===== config.mk =====
export PLATFORM = ihp-sg13g2
export DESIGN_NAME = cc_bus_arbiter_flat
export DESIGN_NICKNAME = d
export VERILOG_FILES = /design/src/rtl/cc_bus_arbiter_if.sv /design/src/rtl/cc_bus_arbiter.sv /design/src/flat_wrapper.sv
export SDC_FILE = /design/constraint.sdc
export NUM_CORES = 1
export LEC_CHECK = 0
export ABC_AREA = 1
export BUFFER_PORTS_ARGS = -buffer_cell sg13g2_buf_4
export CAP_MARGIN = 15
export CORE_MARGIN = 20
export CORE_UTILIZATION = 48
export DETAILED_ROUTE_END_ITERATION = 7
export HOLD_SLACK_MARGIN = 0.06
export PLACE_DENSITY_LB_ADDON = 0.08
export RECOVER_POWER = 100
export SLEW_MARGIN = 30
export SYNTH_ARGS = -nofsm -noshare
export SYNTH_HDL_FRONTEND = slang
export SYNTH_SLANG_ARGS = --single-unit

===== constraint.sdc =====
create_clock -name clk -period 2.09 [get_ports clk]
set_input_delay 0.1045 -clock clk [delete_from_list [all_inputs] [get_ports clk]]
set_output_delay 0.1045 -clock clk [all_outputs]
set_load 0.05 [all_outputs]

===== src/rtl/cc_bus_arbiter_if.sv =====
// Handshake bundle between the bus masters and the round-robin bus arbiter.
// Masters drive req/done; the arbiter returns grant, owner and status.
interface cc_bus_arbiter_if #(
   parameter int unsigned NUM_REQ  = 4,
   parameter int unsigned REQ_BITS = 2
) ();

   logic [NUM_REQ-1:0]  req;
   logic [NUM_REQ-1:0]  done;
   logic [NUM_REQ-1:0]  grant;
   logic [REQ_BITS-1:0] owner;
   logic                bus_busy;
   logic                timeout_err;

   modport master (
      output req,
      output done,
      input  grant,
      input  owner,
      input  bus_busy,
      input  timeout_err
   );

   modport slave (
      input  req,
      input  done,
      output grant,
      output owner,
      output bus_busy,
      output timeout_err
   );

endinterface


===== src/rtl/cc_bus_arbiter.sv =====
// Round-robin arbiter for the shared data bus: registered one-hot grant, one dead
// turnaround cycle between tenures, and revocation of grants held past TIMEOUT cycles.
module cc_bus_arbiter #(
   parameter int unsigned NUM_REQ  = 4,
   parameter int unsigned REQ_BITS = 2,
   parameter int unsigned TIMEOUT  = 256,
   parameter int unsigned CNT_BITS = 16
) (
   input logic              clk,
   input logic              reset_n,
   cc_bus_arbiter_if.slave  bus
);

   typedef enum logic [1:0] {StIdle, StGrant, StTurn} state_e;

   localparam logic [CNT_BITS-1:0] TimeoutLast = CNT_BITS'((TIMEOUT == 0) ? 0 : TIMEOUT - 1);

   state_e              state_q, state_d;
   logic [NUM_REQ-1:0]  grant_q, grant_d;
   logic [REQ_BITS-1:0] owner_q, owner_d;
   logic [REQ_BITS-1:0] last_q, last_d;
   logic [CNT_BITS-1:0] cnt_q, cnt_d;
   logic                busy_q, busy_d;
   logic                terr_q, terr_d;

   logic                found;
   logic [REQ_BITS-1:0] pick_idx;
   logic [REQ_BITS-1:0] cand;
   int unsigned         cand_sum;
   logic                rel_owner;
   logic                hit_to;

   // Search starts one past the previous winner so the last owner ranks lowest.
   always_comb begin
      found    = 1'b0;
      pick_idx = '0;
      cand     = '0;
      cand_sum = 0;
      for (int unsigned i = 1; i <= NUM_REQ; i++) begin
         cand_sum = (32'(last_q) + i) % NUM_REQ;
         cand     = REQ_BITS'(cand_sum);
         if (!found && bus.req[cand]) begin
            found    = 1'b1;
            pick_idx = cand;
         end
      end
   end

   assign rel_owner = bus.done[owner_q] | ~bus.req[owner_q];
   assign hit_to    = (TIMEOUT != 0) && (cnt_q == TimeoutLast);

   always_comb begin
      state_d = state_q;
      grant_d = grant_q;
      owner_d = owner_q;
      last_d  = last_q;
      cnt_d   = cnt_q;
      terr_d  = 1'b0;
      unique case (state_q)
         StIdle: begin
            if (found) begin
               grant_d           = '0;
               grant_d[pick_idx] = 1'b1;
               owner_d           = pick_idx;
               last_d            = pick_idx;
               cnt_d             = '0;
               state_d           = StGrant;
            end
         end
         StGrant: begin
            if (rel_owner || hit_to) begin
               grant_d = '0;
               state_d = StTurn;
               // A concurrent done or dropped request makes this a normal release.
               terr_d  = hit_to & ~rel_owner;
            end else if (cnt_q != '1) begin
               cnt_d = cnt_q + CNT_BITS'(1);
            end
         end
         StTurn: begin
            state_d = StIdle;
         end
         default: begin
            grant_d = '0;
            state_d = StIdle;
         end
      endcase
      busy_d = |grant_d;
   end

   always_ff @(posedge clk or negedge reset_n) begin
      if (!reset_n) begin
         state_q <= StIdle;
         grant_q <= '0;
         owner_q <= '0;
         last_q  <= REQ_BITS'(NUM_REQ - 1);
         cnt_q   <= '0;
         busy_q  <= 1'b0;
         terr_q  <= 1'b0;
      end else begin
         state_q <= state_d;
         grant_q <= grant_d;
         owner_q <= owner_d;
         last_q  <= last_d;
         cnt_q   <= cnt_d;
         busy_q  <= busy_d;
         terr_q  <= terr_d;
      end
   end

   assign bus.grant       = grant_q;
   assign bus.owner       = owner_q;
   assign bus.bus_busy    = busy_q;
   assign bus.timeout_err = terr_q;

endmodule


===== src/flat_wrapper.sv =====
// flat-port wrapper written by rule: the top's interface ports become plain ports
module cc_bus_arbiter_flat 
#(
   parameter int unsigned NUM_REQ  = 4,
   parameter int unsigned REQ_BITS = 2,
   parameter int unsigned TIMEOUT  = 256,
   parameter int unsigned CNT_BITS = 16
)
  (clk, reset_n, bus_req, bus_done, bus_grant, bus_owner, bus_bus_busy, bus_timeout_err);
  cc_bus_arbiter_if #(.NUM_REQ(NUM_REQ), .REQ_BITS(REQ_BITS)) bus_i ();
  input logic clk;
  input logic reset_n;
  input wire logic [$bits(bus_i.req)-1:0] bus_req;
  input wire logic [$bits(bus_i.done)-1:0] bus_done;
  output wire logic [$bits(bus_i.grant)-1:0] bus_grant;
  output wire logic [$bits(bus_i.owner)-1:0] bus_owner;
  output wire logic [$bits(bus_i.bus_busy)-1:0] bus_bus_busy;
  output wire logic [$bits(bus_i.timeout_err)-1:0] bus_timeout_err;
  assign bus_i.req = bus_req;
  assign bus_i.done = bus_done;
  assign bus_grant = bus_i.grant;
  assign bus_owner = bus_i.owner;
  assign bus_bus_busy = bus_i.bus_busy;
  assign bus_timeout_err = bus_i.timeout_err;
  cc_bus_arbiter #(.NUM_REQ(NUM_REQ), .REQ_BITS(REQ_BITS), .TIMEOUT(TIMEOUT), .CNT_BITS(CNT_BITS)) u_core (.clk(clk), .reset_n(reset_n), .bus(bus_i));
endmodule

==> impl_metrics.toml, run 1 <==
[status]
status = "complete, no violations"

[routing]
vias = 1488
viasPerCell = 5.57
drt_iter0_drc = 70
drc = 0
wl_per_cell_um = 17.7
ant_nets = 0
first_pass_iters = 4
routed_wl_um = 4730

[global_routing]
grt_pass1_wl_um = 8020
track_usage_pct = 4.87
grt_max_degree = 9
grt_pass1_vias = 1455
gr-total-overflow = 0
grt_antenna_before_repair = 0

[setup_path]
path_depth = 12
crit_path_start_kind = "register"
critPathKind = "reg2reg"
timing.critical_path.cells = "nand2_2 > nor3_2 > nand4_1 > nor3_2 > nand4_1 > nor3_2 > nand3_1 > nand2_2 > nand2_2 > buf_2 > nand2_1 > nand2_1"
crit_family = "simple AND/OR/NAND/NOR gates"
worst_path_largest_cell_delay_ps = 220
crit_buf_inv = 1
cp.arrival_ps = 1930
worstRegToRegCells = 12
crit_path_max_fanout = 8
worst_setup_path_end_kind = "register"
crit_slowest_cell = "dfrbpq_1"
cp_data_required_time_ps = 2170

[power]
p_per_area_nw_per_um2 = 553
power.switching_uw = 649
p_clk_share_pct = 10.6
ir_worst_vdd_v = 0.00318
p_comb_share_pct = 39.1
switching_share_pct = 35.4
leakagePower_uw = 0.175
p_int_uw = 1180
pwr-share-seq_pct = 50.3

[finish]
syn_to_final_growth_pct = 8.96
mostFrequentLayoutCell = "nand2_1"
layout-drive-gt1-share_pct = 7.49
design.final.nets = 279
multi_input_area_sq_um = 1350
diodes = 0
n_fill_cell = 363
layout_common_cells = "nand2_1, inv_1, nor2_1"
final-seq-area_sq_um = 1370

[sta]
final_hold_viol_count = 0
final_max_slew_viol_count = 0
maxSlewHeadroom_pct = 90.5
drv_fanout = 0
worst_slew_pin_slew_ps = 239
period_share_pct = 88.5
setup_viol = 0
hold_slack_ps = 238
skew_ps = 5.83
fin_tns_setup_ps = 0
post-route-min-period_ps = 1850
max_freq_ghz = 0.541
rsz0062_at_grt = "false"

[logic_synthesis]
netlist-cell-type-count = 19
synth-compound-area-share_pct = 5.67
yosys_warnings = 1
syn_nets = 243
synth_comb_area_leader = "simple AND/OR/NAND/NOR gates"
synth_seq_cells = 28
syn_inst = 233
muxShareOfSynthArea_pct = 0
synth_xor_area_share_pct = 0.478
synthSimpleGateAreaFrac_pct = 38.6
ys_seq_area_share_pct = 45.1
synth_area_sq_um = 3040
synth.avg_cell_area_sq_um = 13.0

[clock_network]
cts_buffers = 5
clk_pin_slew_worst_paths_ps = 50
clock_sinks = 28
cts_buffer_depth = 2
ctsHoldBuffers = 0
worstSkewPairLatency_ps = 190
cts-root-buf = "buf_4"
cts-htree-levels = 2
tritoncts = "done"

[die]
ios = 18
num_rows = 20
dieHeight_um = 120
tap_cells = 0
die_w_um = 120
dieArea_sq_um = 14300
coreArea_sq_um = 5990
initial_core_util_pct = 50.8

[job]
cap_violations = 0

[placed_design]
port_buffers = 17
place_congestion = 0.474
dp_hpwl_um = 3760

[hold_path]
hp-class = "in2async"
-- power by group through the flow --
stage,logic [uW],registers [uW],clock network (uW)
after floorplan,529,1000,0
after global placement,747,937,0
after detailed placement,746,937,0
after CTS,751,926,203
after global routing,817,928,217
final,716,922,194
-- synth_stat cells --
cell type       n  area, sq um
nand2_1        56          406
inv_1          37          201
nor2_1         30          218
dfrbpq_1       28         1370
nor3_1         21          191
nand3_1        19          172
o21ai_1        16          145
nand2_2         5         54.4
a21oi_1         3         27.2
buf_8           3         70.8
nand4_1         3         32.7
nor3_2          3         49.0
nor2b_1         2         18.1
nor4_1          2         21.8
and2_1          1         9.07
buf_1           1         7.26
buf_4           1         14.5
dlygate4sd2_1   1         14.5
xnor2_1         1         14.5
-- final timing paths --
kind,startpoint,endpoint,slack [ps]
max,u_core.cnt_q[0]$_DFFE_PN0P_,u_core.cnt_q[5]$_DFFE_PN0P_,240
min,reset_n,u_core.cnt_q[12]$_DFFE_PN0P_,240
max reg2reg,u_core.cnt_q[0]$_DFFE_PN0P_,u_core.cnt_q[5]$_DFFE_PN0P_,240
min reg2reg,u_core.bus.grant[1]$_DFF_PN0_,u_core.bus.grant[1]$_DFF_PN0_,310
max in group asynchronous,reset_n,u_core.bus.owner[0]$_DFFE_PN0P_,1340
min in group clk,bus_done[3],u_core.bus.timeout_err$_DFF_PN0_,300
-- logic make-up after synthesis --
group                     Yosys count
xor gates and xnor gates            1
DFF                                28
AOI/OAI and AO/OA                  19
and+or+nand+nor                   142
buffers and inverters              43
-- state kept, by name, summed over array words and instances (netlist names) --
signal,flops
u_core.cnt_q,16
u_core.bus.grant,4
u_core.bus.owner,2
u_core.last_q,2
u_core.state_q,2
u_core.bus.bus_busy,1
u_core.bus.timeout_err,1
-- stage by stage --
step           total power [uW]  cells  util (%)  area (sq um)  worst slack [ps]
5_1_grt                    1960    267      55.3          3310              51.0
3_3_place_gp               1680    258      54.8          3280               249
6_report                   1830    267      55.3          3310               241
3_5_place_dp               1680    258      54.8          3280               144
4_1_cts                    1880    263      56.0          3350               126
2_1_floorplan              1530    233         -          3040               445
-- layout make-up --
class | count | area share (%)
multi-input combinational | 162 | 40.8
timing repair buffer | 35 | 9.48
clock buffer | 5 | 2.19
sequential | 28 | 41.4
inverter | 37 | 6.08
-- what timing repair did --
item | in CTS | in global routing
endpoints found under the setup margin | 0 | 12
gates resized for setup | 0 | 1
setup buffers | 0 | 4
-- metal layers --
layer   vias to the layer above  wire length (um)  track usage (%)
Metal2                      650              2500             12.0
Metal5                        -                 0                0
Metal1                      828                 -                -
Metal4                        0                18                0
Metal3                       10              2210             8.00
Note: power is estimated with default switching activity, not from simulation.
==> inputs of run 2 (changes only) <==
ABC_AREA = default   (was 1)
CTS_CLUSTER_SIZE = 5   (was default)
==> impl_metrics.toml, run 2 <==
[status]
status = "complete, no violations"

[clock_network]
cts-htree-levels = 2
clk_pin_slew_worst_paths_ps = 50
clock_sinks = 28
tritoncts = "done"
cts_buffer_depth = 2
worstSkewPairLatency_ps = 200
cts-resized-gates = 0
ctsHoldBuffers = 0
cts-root-buf = "buf_4"
cts_setup_buffers = 0
cts_buffers = 5

[global_routing]
grt_pass1_vias = 1462
track_usage_pct = 5.34
gr-total-overflow = 0
grt_max_degree = 9
grt_antenna_before_repair = 0
grt_pass1_wl_um = 8580

[sta]
post-route-min-period_ps = 1660
rsz0062_at_grt = "false"
worst_slew_pin_slew_ps = 446
maxSlewHeadroom_pct = 82.2
skew_ps = 5.84
hold_slack_ps = 186
fin_tns_setup_ps = 0
final_hold_viol_count = 0
final_max_slew_viol_count = 0
drv_fanout = 0
period_share_pct = 79.2
setup_viol = 0
max_freq_ghz = 0.604

[setup_path]
worst_setup_path_end_kind = "register"
crit_path_max_fanout = 8
crit_path_start = "u_core.cnt_q[5]$_DFFE_PN0P_"
critPathKind = "reg2reg"
cp_data_required_time_ps = 2150
regToRegStartpoint = "u_core.cnt_q[5]$_DFFE_PN0P_"
crit_path_start_kind = "register"
cp.arrival_ps = 1720

[power]
ir_worst_vdd_v = 0.00538
leakagePower_uw = 0.167
p_per_area_nw_per_um2 = 585

[finish]
mostFrequentLayoutCell = "dfrbpq_1"
regMostFlops = "u_core.cnt_q"
layout-drive-gt1-share_pct = 7.18
largest_reg_flops = 16
design_area_sq_um = 3100
fin_util_pct = 55.9
syn_to_final_growth_pct = 7.75
design.final.nets = 221
diodes = 0
n_fill_cell = 306
layout_common_cells = "dfrbpq_1, buf_1, inv_1"

[die]
ios = 18
coreArea_sq_um = 5550
die_w_um = 117
dieArea_sq_um = 13800
dieHeight_um = 117
initial_core_util_pct = 51.9
num_rows = 19
tap_cells = 0

[routing]
wl_metal3_um = 2300
first_pass_iters = 4
drt-metal2-wl_um = 2730
viasPerCell = 6.79
routed_wl_um = 5110
drt_iter0_drc = 99
wl_per_cell_um = 24.5
route.metal4.wl_um = 77
ant_nets = 0
vias = 1420
highest_layer = "Metal4"
drc = 0

[logic_synthesis]
ys_seq_area_share_pct = 47.6
yosysMostFrequentCell = "dfrbpq_1"
yosysTopAreaCell = "dfrbpq_1"
synth_area_sq_um = 2880
synth_xor_area_share_pct = 0
synth_comb_area_leader = "simple AND/OR/NAND/NOR gates"
syn_nets = 192
synth-compound-area-share_pct = 16.1
syn_inst = 182
synth_area_leaders = "dfrbpq_1, a21oi_1, o21ai_1, nor2_1, a22oi_1"
netlist.area_leader.share_pct = 47.6
synth_ff_type = "dfrbpq_1"
synth_seq_cells = 28
muxShareOfSynthArea_pct = 1.95
netlist_top_cells_count = "dfrbpq_1, inv_1, a21oi_1, nor2_1, o21ai_1"
yosys_warnings = 1
synthSimpleGateAreaFrac_pct = 27.8
synth.avg_cell_area_sq_um = 15.8
netlist-cell-type-count = 27

[placed_design]
dp_hpwl_um = 4000
port_buffers = 17
place_congestion = 0.505
postPlaceCellArea_sq_um = 3120

[job]
cap_violations = 0

[hold_path]
hp-class = "in2async"
-- run 2: cell count changes after synthesis, sizes merged, moves of 13 or more --
cell	before	now
a21oi	3	17
inv	37	18
nand2	61	3
nand3	19	5
nor2	30	17
nor3	24	6
-- run 2: path summary, 6_finish.rpt --
path / slack (ps) / depth (start not counted) / end
worst max-delay path: 430 / 6 / u_core.cnt_q[6]$_DFFE_PN0P_
worst min-delay path: 190 / 1 / u_core.cnt_q[6]$_DFFE_PN0P_
worst max register to register: 430 / 6 / u_core.cnt_q[6]$_DFFE_PN0P_
worst min register to register: 320 / 1 / u_core.bus.grant[0]$_DFF_PN0_
max in group asynchronous: 1430 / 3 / u_core.bus.grant[1]$_DFF_PN0_
min in group clk: 280 / 5 / u_core.bus.grant[1]$_DFF_PN0_
-- run 2: kinds of logic after synthesis --
logic type	count (synthesis)
compound gates	47
buf+inv	24
flops	28
mux	2
simple gates	81
-- run 2: through the flow --
stage               setup WS, ps  cells  total power [uW]
global route                 308    209              1920
finish                       434    209              1820
CTS                          604    209              1880
global placement             702    204              1670
detailed placement           616    204              1690
floorplan                    793    182              1520
-- run 2: per-layer routing --
metal / global-route usage (%) / vias to the layer above
Metal5: 0 / -
Metal4: 0 / 0
Metal3: 8.58 / 26
Metal1: - / 733
Metal2: 13.4 / 661
-- run 2: critical path, stage by stage (launching register included) --
cell and delay [ps]:
dfrbpq_1 240, and4_1 170, and4_1 150, nor4_1 390, or2_1 270, buf_1 210
a22oi_1 100
-- run 2: cell type report --
cell class	instances	area (sq um)	area share (%)
Sequential cell	28	1370	44.2
Clock buffer	5	72.6	2.34
Multi-Input combinational cell	130	1300	41.9
Timing Repair Buffer	28	261	8.42
Inverter	18	98.0	3.16
-- run 2: power breakdown --
group / internal, uW / switching (uW)
Clock: 88.6 / 107
Sequential: 952 / 90.8
Combinational: 201 / 378
==> inputs of run 3 (changes only) <==
ABC_AREA = 1   (was default)
clock period = 1.6 ns   (was 2.09 ns; I/O delays follow)
==> impl_metrics.toml, run 3 (synthesis results as in run 1) <==
[clock_network]
cts_buffers = 5
worstSkewPairLatency_ps = 200
cts_buffer_depth = 2
tritoncts = "done"
clock_sinks = 28
clk_pin_slew_worst_paths_ps = 50
cts-root-buf = "buf_4"
cts-htree-levels = 2

[global_routing]
grt_pass1_wl_um = 8560
track_usage_pct = 5.26
grt_pass1_vias = 1468
grt_antenna_before_repair = 0
gr-total-overflow = 0
grt_max_degree = 9

[sta]
setup_viol = 0
post-route-min-period_ps = 1510
final_max_slew_viol_count = 0
skew_ps = 4.61
maxSlewHeadroom_pct = 90.5
fin_tns_setup_ps = 0
period_share_pct = 94.3
max_freq_ghz = 0.663
hold_slack_ps = 163
rsz0062_at_grt = "true"
final_hold_viol_count = 0
worst_slew_pin_slew_ps = 239
timing.final.ws_setup_ps = 92.0
drv_fanout = 0

[setup_path]
worst_path_largest_cell_delay_ps = 200
cp_data_required_time_ps = 1690
crit_slowest_cell = "dfrbpq_2"
timing.critical_path.cells = "nand2_2 > nor3_2 > nand4_1 > nor3_2 > nand4_1 > nor3_2 > nand3_1 > nand2_2 > nand2_2 > buf_4 > nand2_1 > nand2_1"
crit_buf_inv = 1
cp.arrival_ps = 1590
rrSetupSlack_ps = 90
crit_path_max_fanout = 7
critPathKind = "reg2reg"
crit_family = "simple AND/OR/NAND/NOR gates"
worst_setup_path_end_kind = "register"
crit_path_start_kind = "register"

[power]
ir_worst_vdd_v = 0.00441
p_comb_share_pct = 42.5
power.switching_uw = 910
pwr-share-seq_pct = 46.7
leakagePower_uw = 0.166
p_per_area_nw_per_um2 = 738
switching_share_pct = 34.8
p_clk_share_pct = 10.9
p_int_uw = 1700
totalPowerFinal_uw = 2610

[routing]
ant_nets = 0
vias = 1549
drc = 0
routed_wl_um = 5100
viasPerCell = 5.44
wl_metal3_um = 2190
drt-metal2-wl_um = 2820
wl_per_cell_um = 17.9
route.metal4.wl_um = 98
first_pass_iters = 4
drt_iter0_drc = 67

[die]
ios = 18
die_w_um = 120
tap_cells = 0
dieHeight_um = 120
initial_core_util_pct = 50.8
coreArea_sq_um = 5990
num_rows = 20
dieArea_sq_um = 14300

[placed_design]
dp_hpwl_um = 4070
dp_slack_ps = -20.0
port_buffers = 17
place_congestion = 0.478

[finish]
largest_reg_flops = 16
diodes = 0
n_fill_cell = 350
layout_common_cells = "nand2_1, buf_1, inv_1"
mostFrequentLayoutCell = "nand2_1"
regMostFlops = "u_core.cnt_q"
layout-drive-gt1-share_pct = 14.0
syn_to_final_growth_pct = 16.6
design.final.nets = 294

[hold_path]
hp-class = "in2async"

[job]
cap_violations = 0

[status]
status = "complete, no violations"
run 3: metrics by stage:
stage	instance area, sq um	instances	util (%)
6_report	3540	285	59.2
4_1_cts	3490	275	58.3
3_3_place_gp	3390	266	56.6
2_1_floorplan	3040	233	-
3_5_place_dp	3390	266	56.6
5_1_grt	3540	285	59.2
run 3: routing by layer:
metal / share of wire, % / track usage [%]
Metal3: 43 / 7.79
Metal4: 1.9 / 0
Metal5: 0 / 0
Metal2: 55 / 14.1
run 3: area by class of cell:
type	instances	area, sq um	share of cell area (%)
sequential	28	1380	39.0
timing repair buffer	50	479	13.5
inverter	37	203	5.73
clock buffer	8	94.3	2.66
multi-input combinational	162	1390	39.1
run 3: power by group through the flow:
stage,combinational (uW),clock [uW],sequential (uW)
2_1_floorplan,691,0,1310
3_3_place_gp,1070,0,1240
3_5_place_dp,1080,0,1240
4_1_cts,1080,298,1230
5_1_grt,1240,320,1230
6_report,1110,284,1220
run 3: worst paths after layout:
check | startpoint | end | depth (start not counted)
max | u_core.cnt_q[1]$_DFFE_PN0P_ | u_core.cnt_q[7]$_DFFE_PN0P_ | 12
min | reset_n | u_core.cnt_q[9]$_DFFE_PN0P_ | 1
max reg2reg | u_core.cnt_q[1]$_DFFE_PN0P_ | u_core.cnt_q[7]$_DFFE_PN0P_ | 12
min reg2reg | u_core.bus.grant[1]$_DFF_PN0_ | u_core.bus.grant[1]$_DFF_PN0_ | 2
max in group asynchronous | reset_n | u_core.cnt_q[15]$_DFFE_PN0P_ | 2
min in group clk | bus_done[3] | u_core.bus.timeout_err$_DFF_PN0_ | 5
run 3: what timing repair did:
action | CTS | global route
hold endpoints to repair | 0 | 0
resized for setup | 0 | 13
hold buffers | 0 | 0
setup buffers | 1 | 10
pin swaps | 0 | 0
setup endpoints to repair | 8 | 19
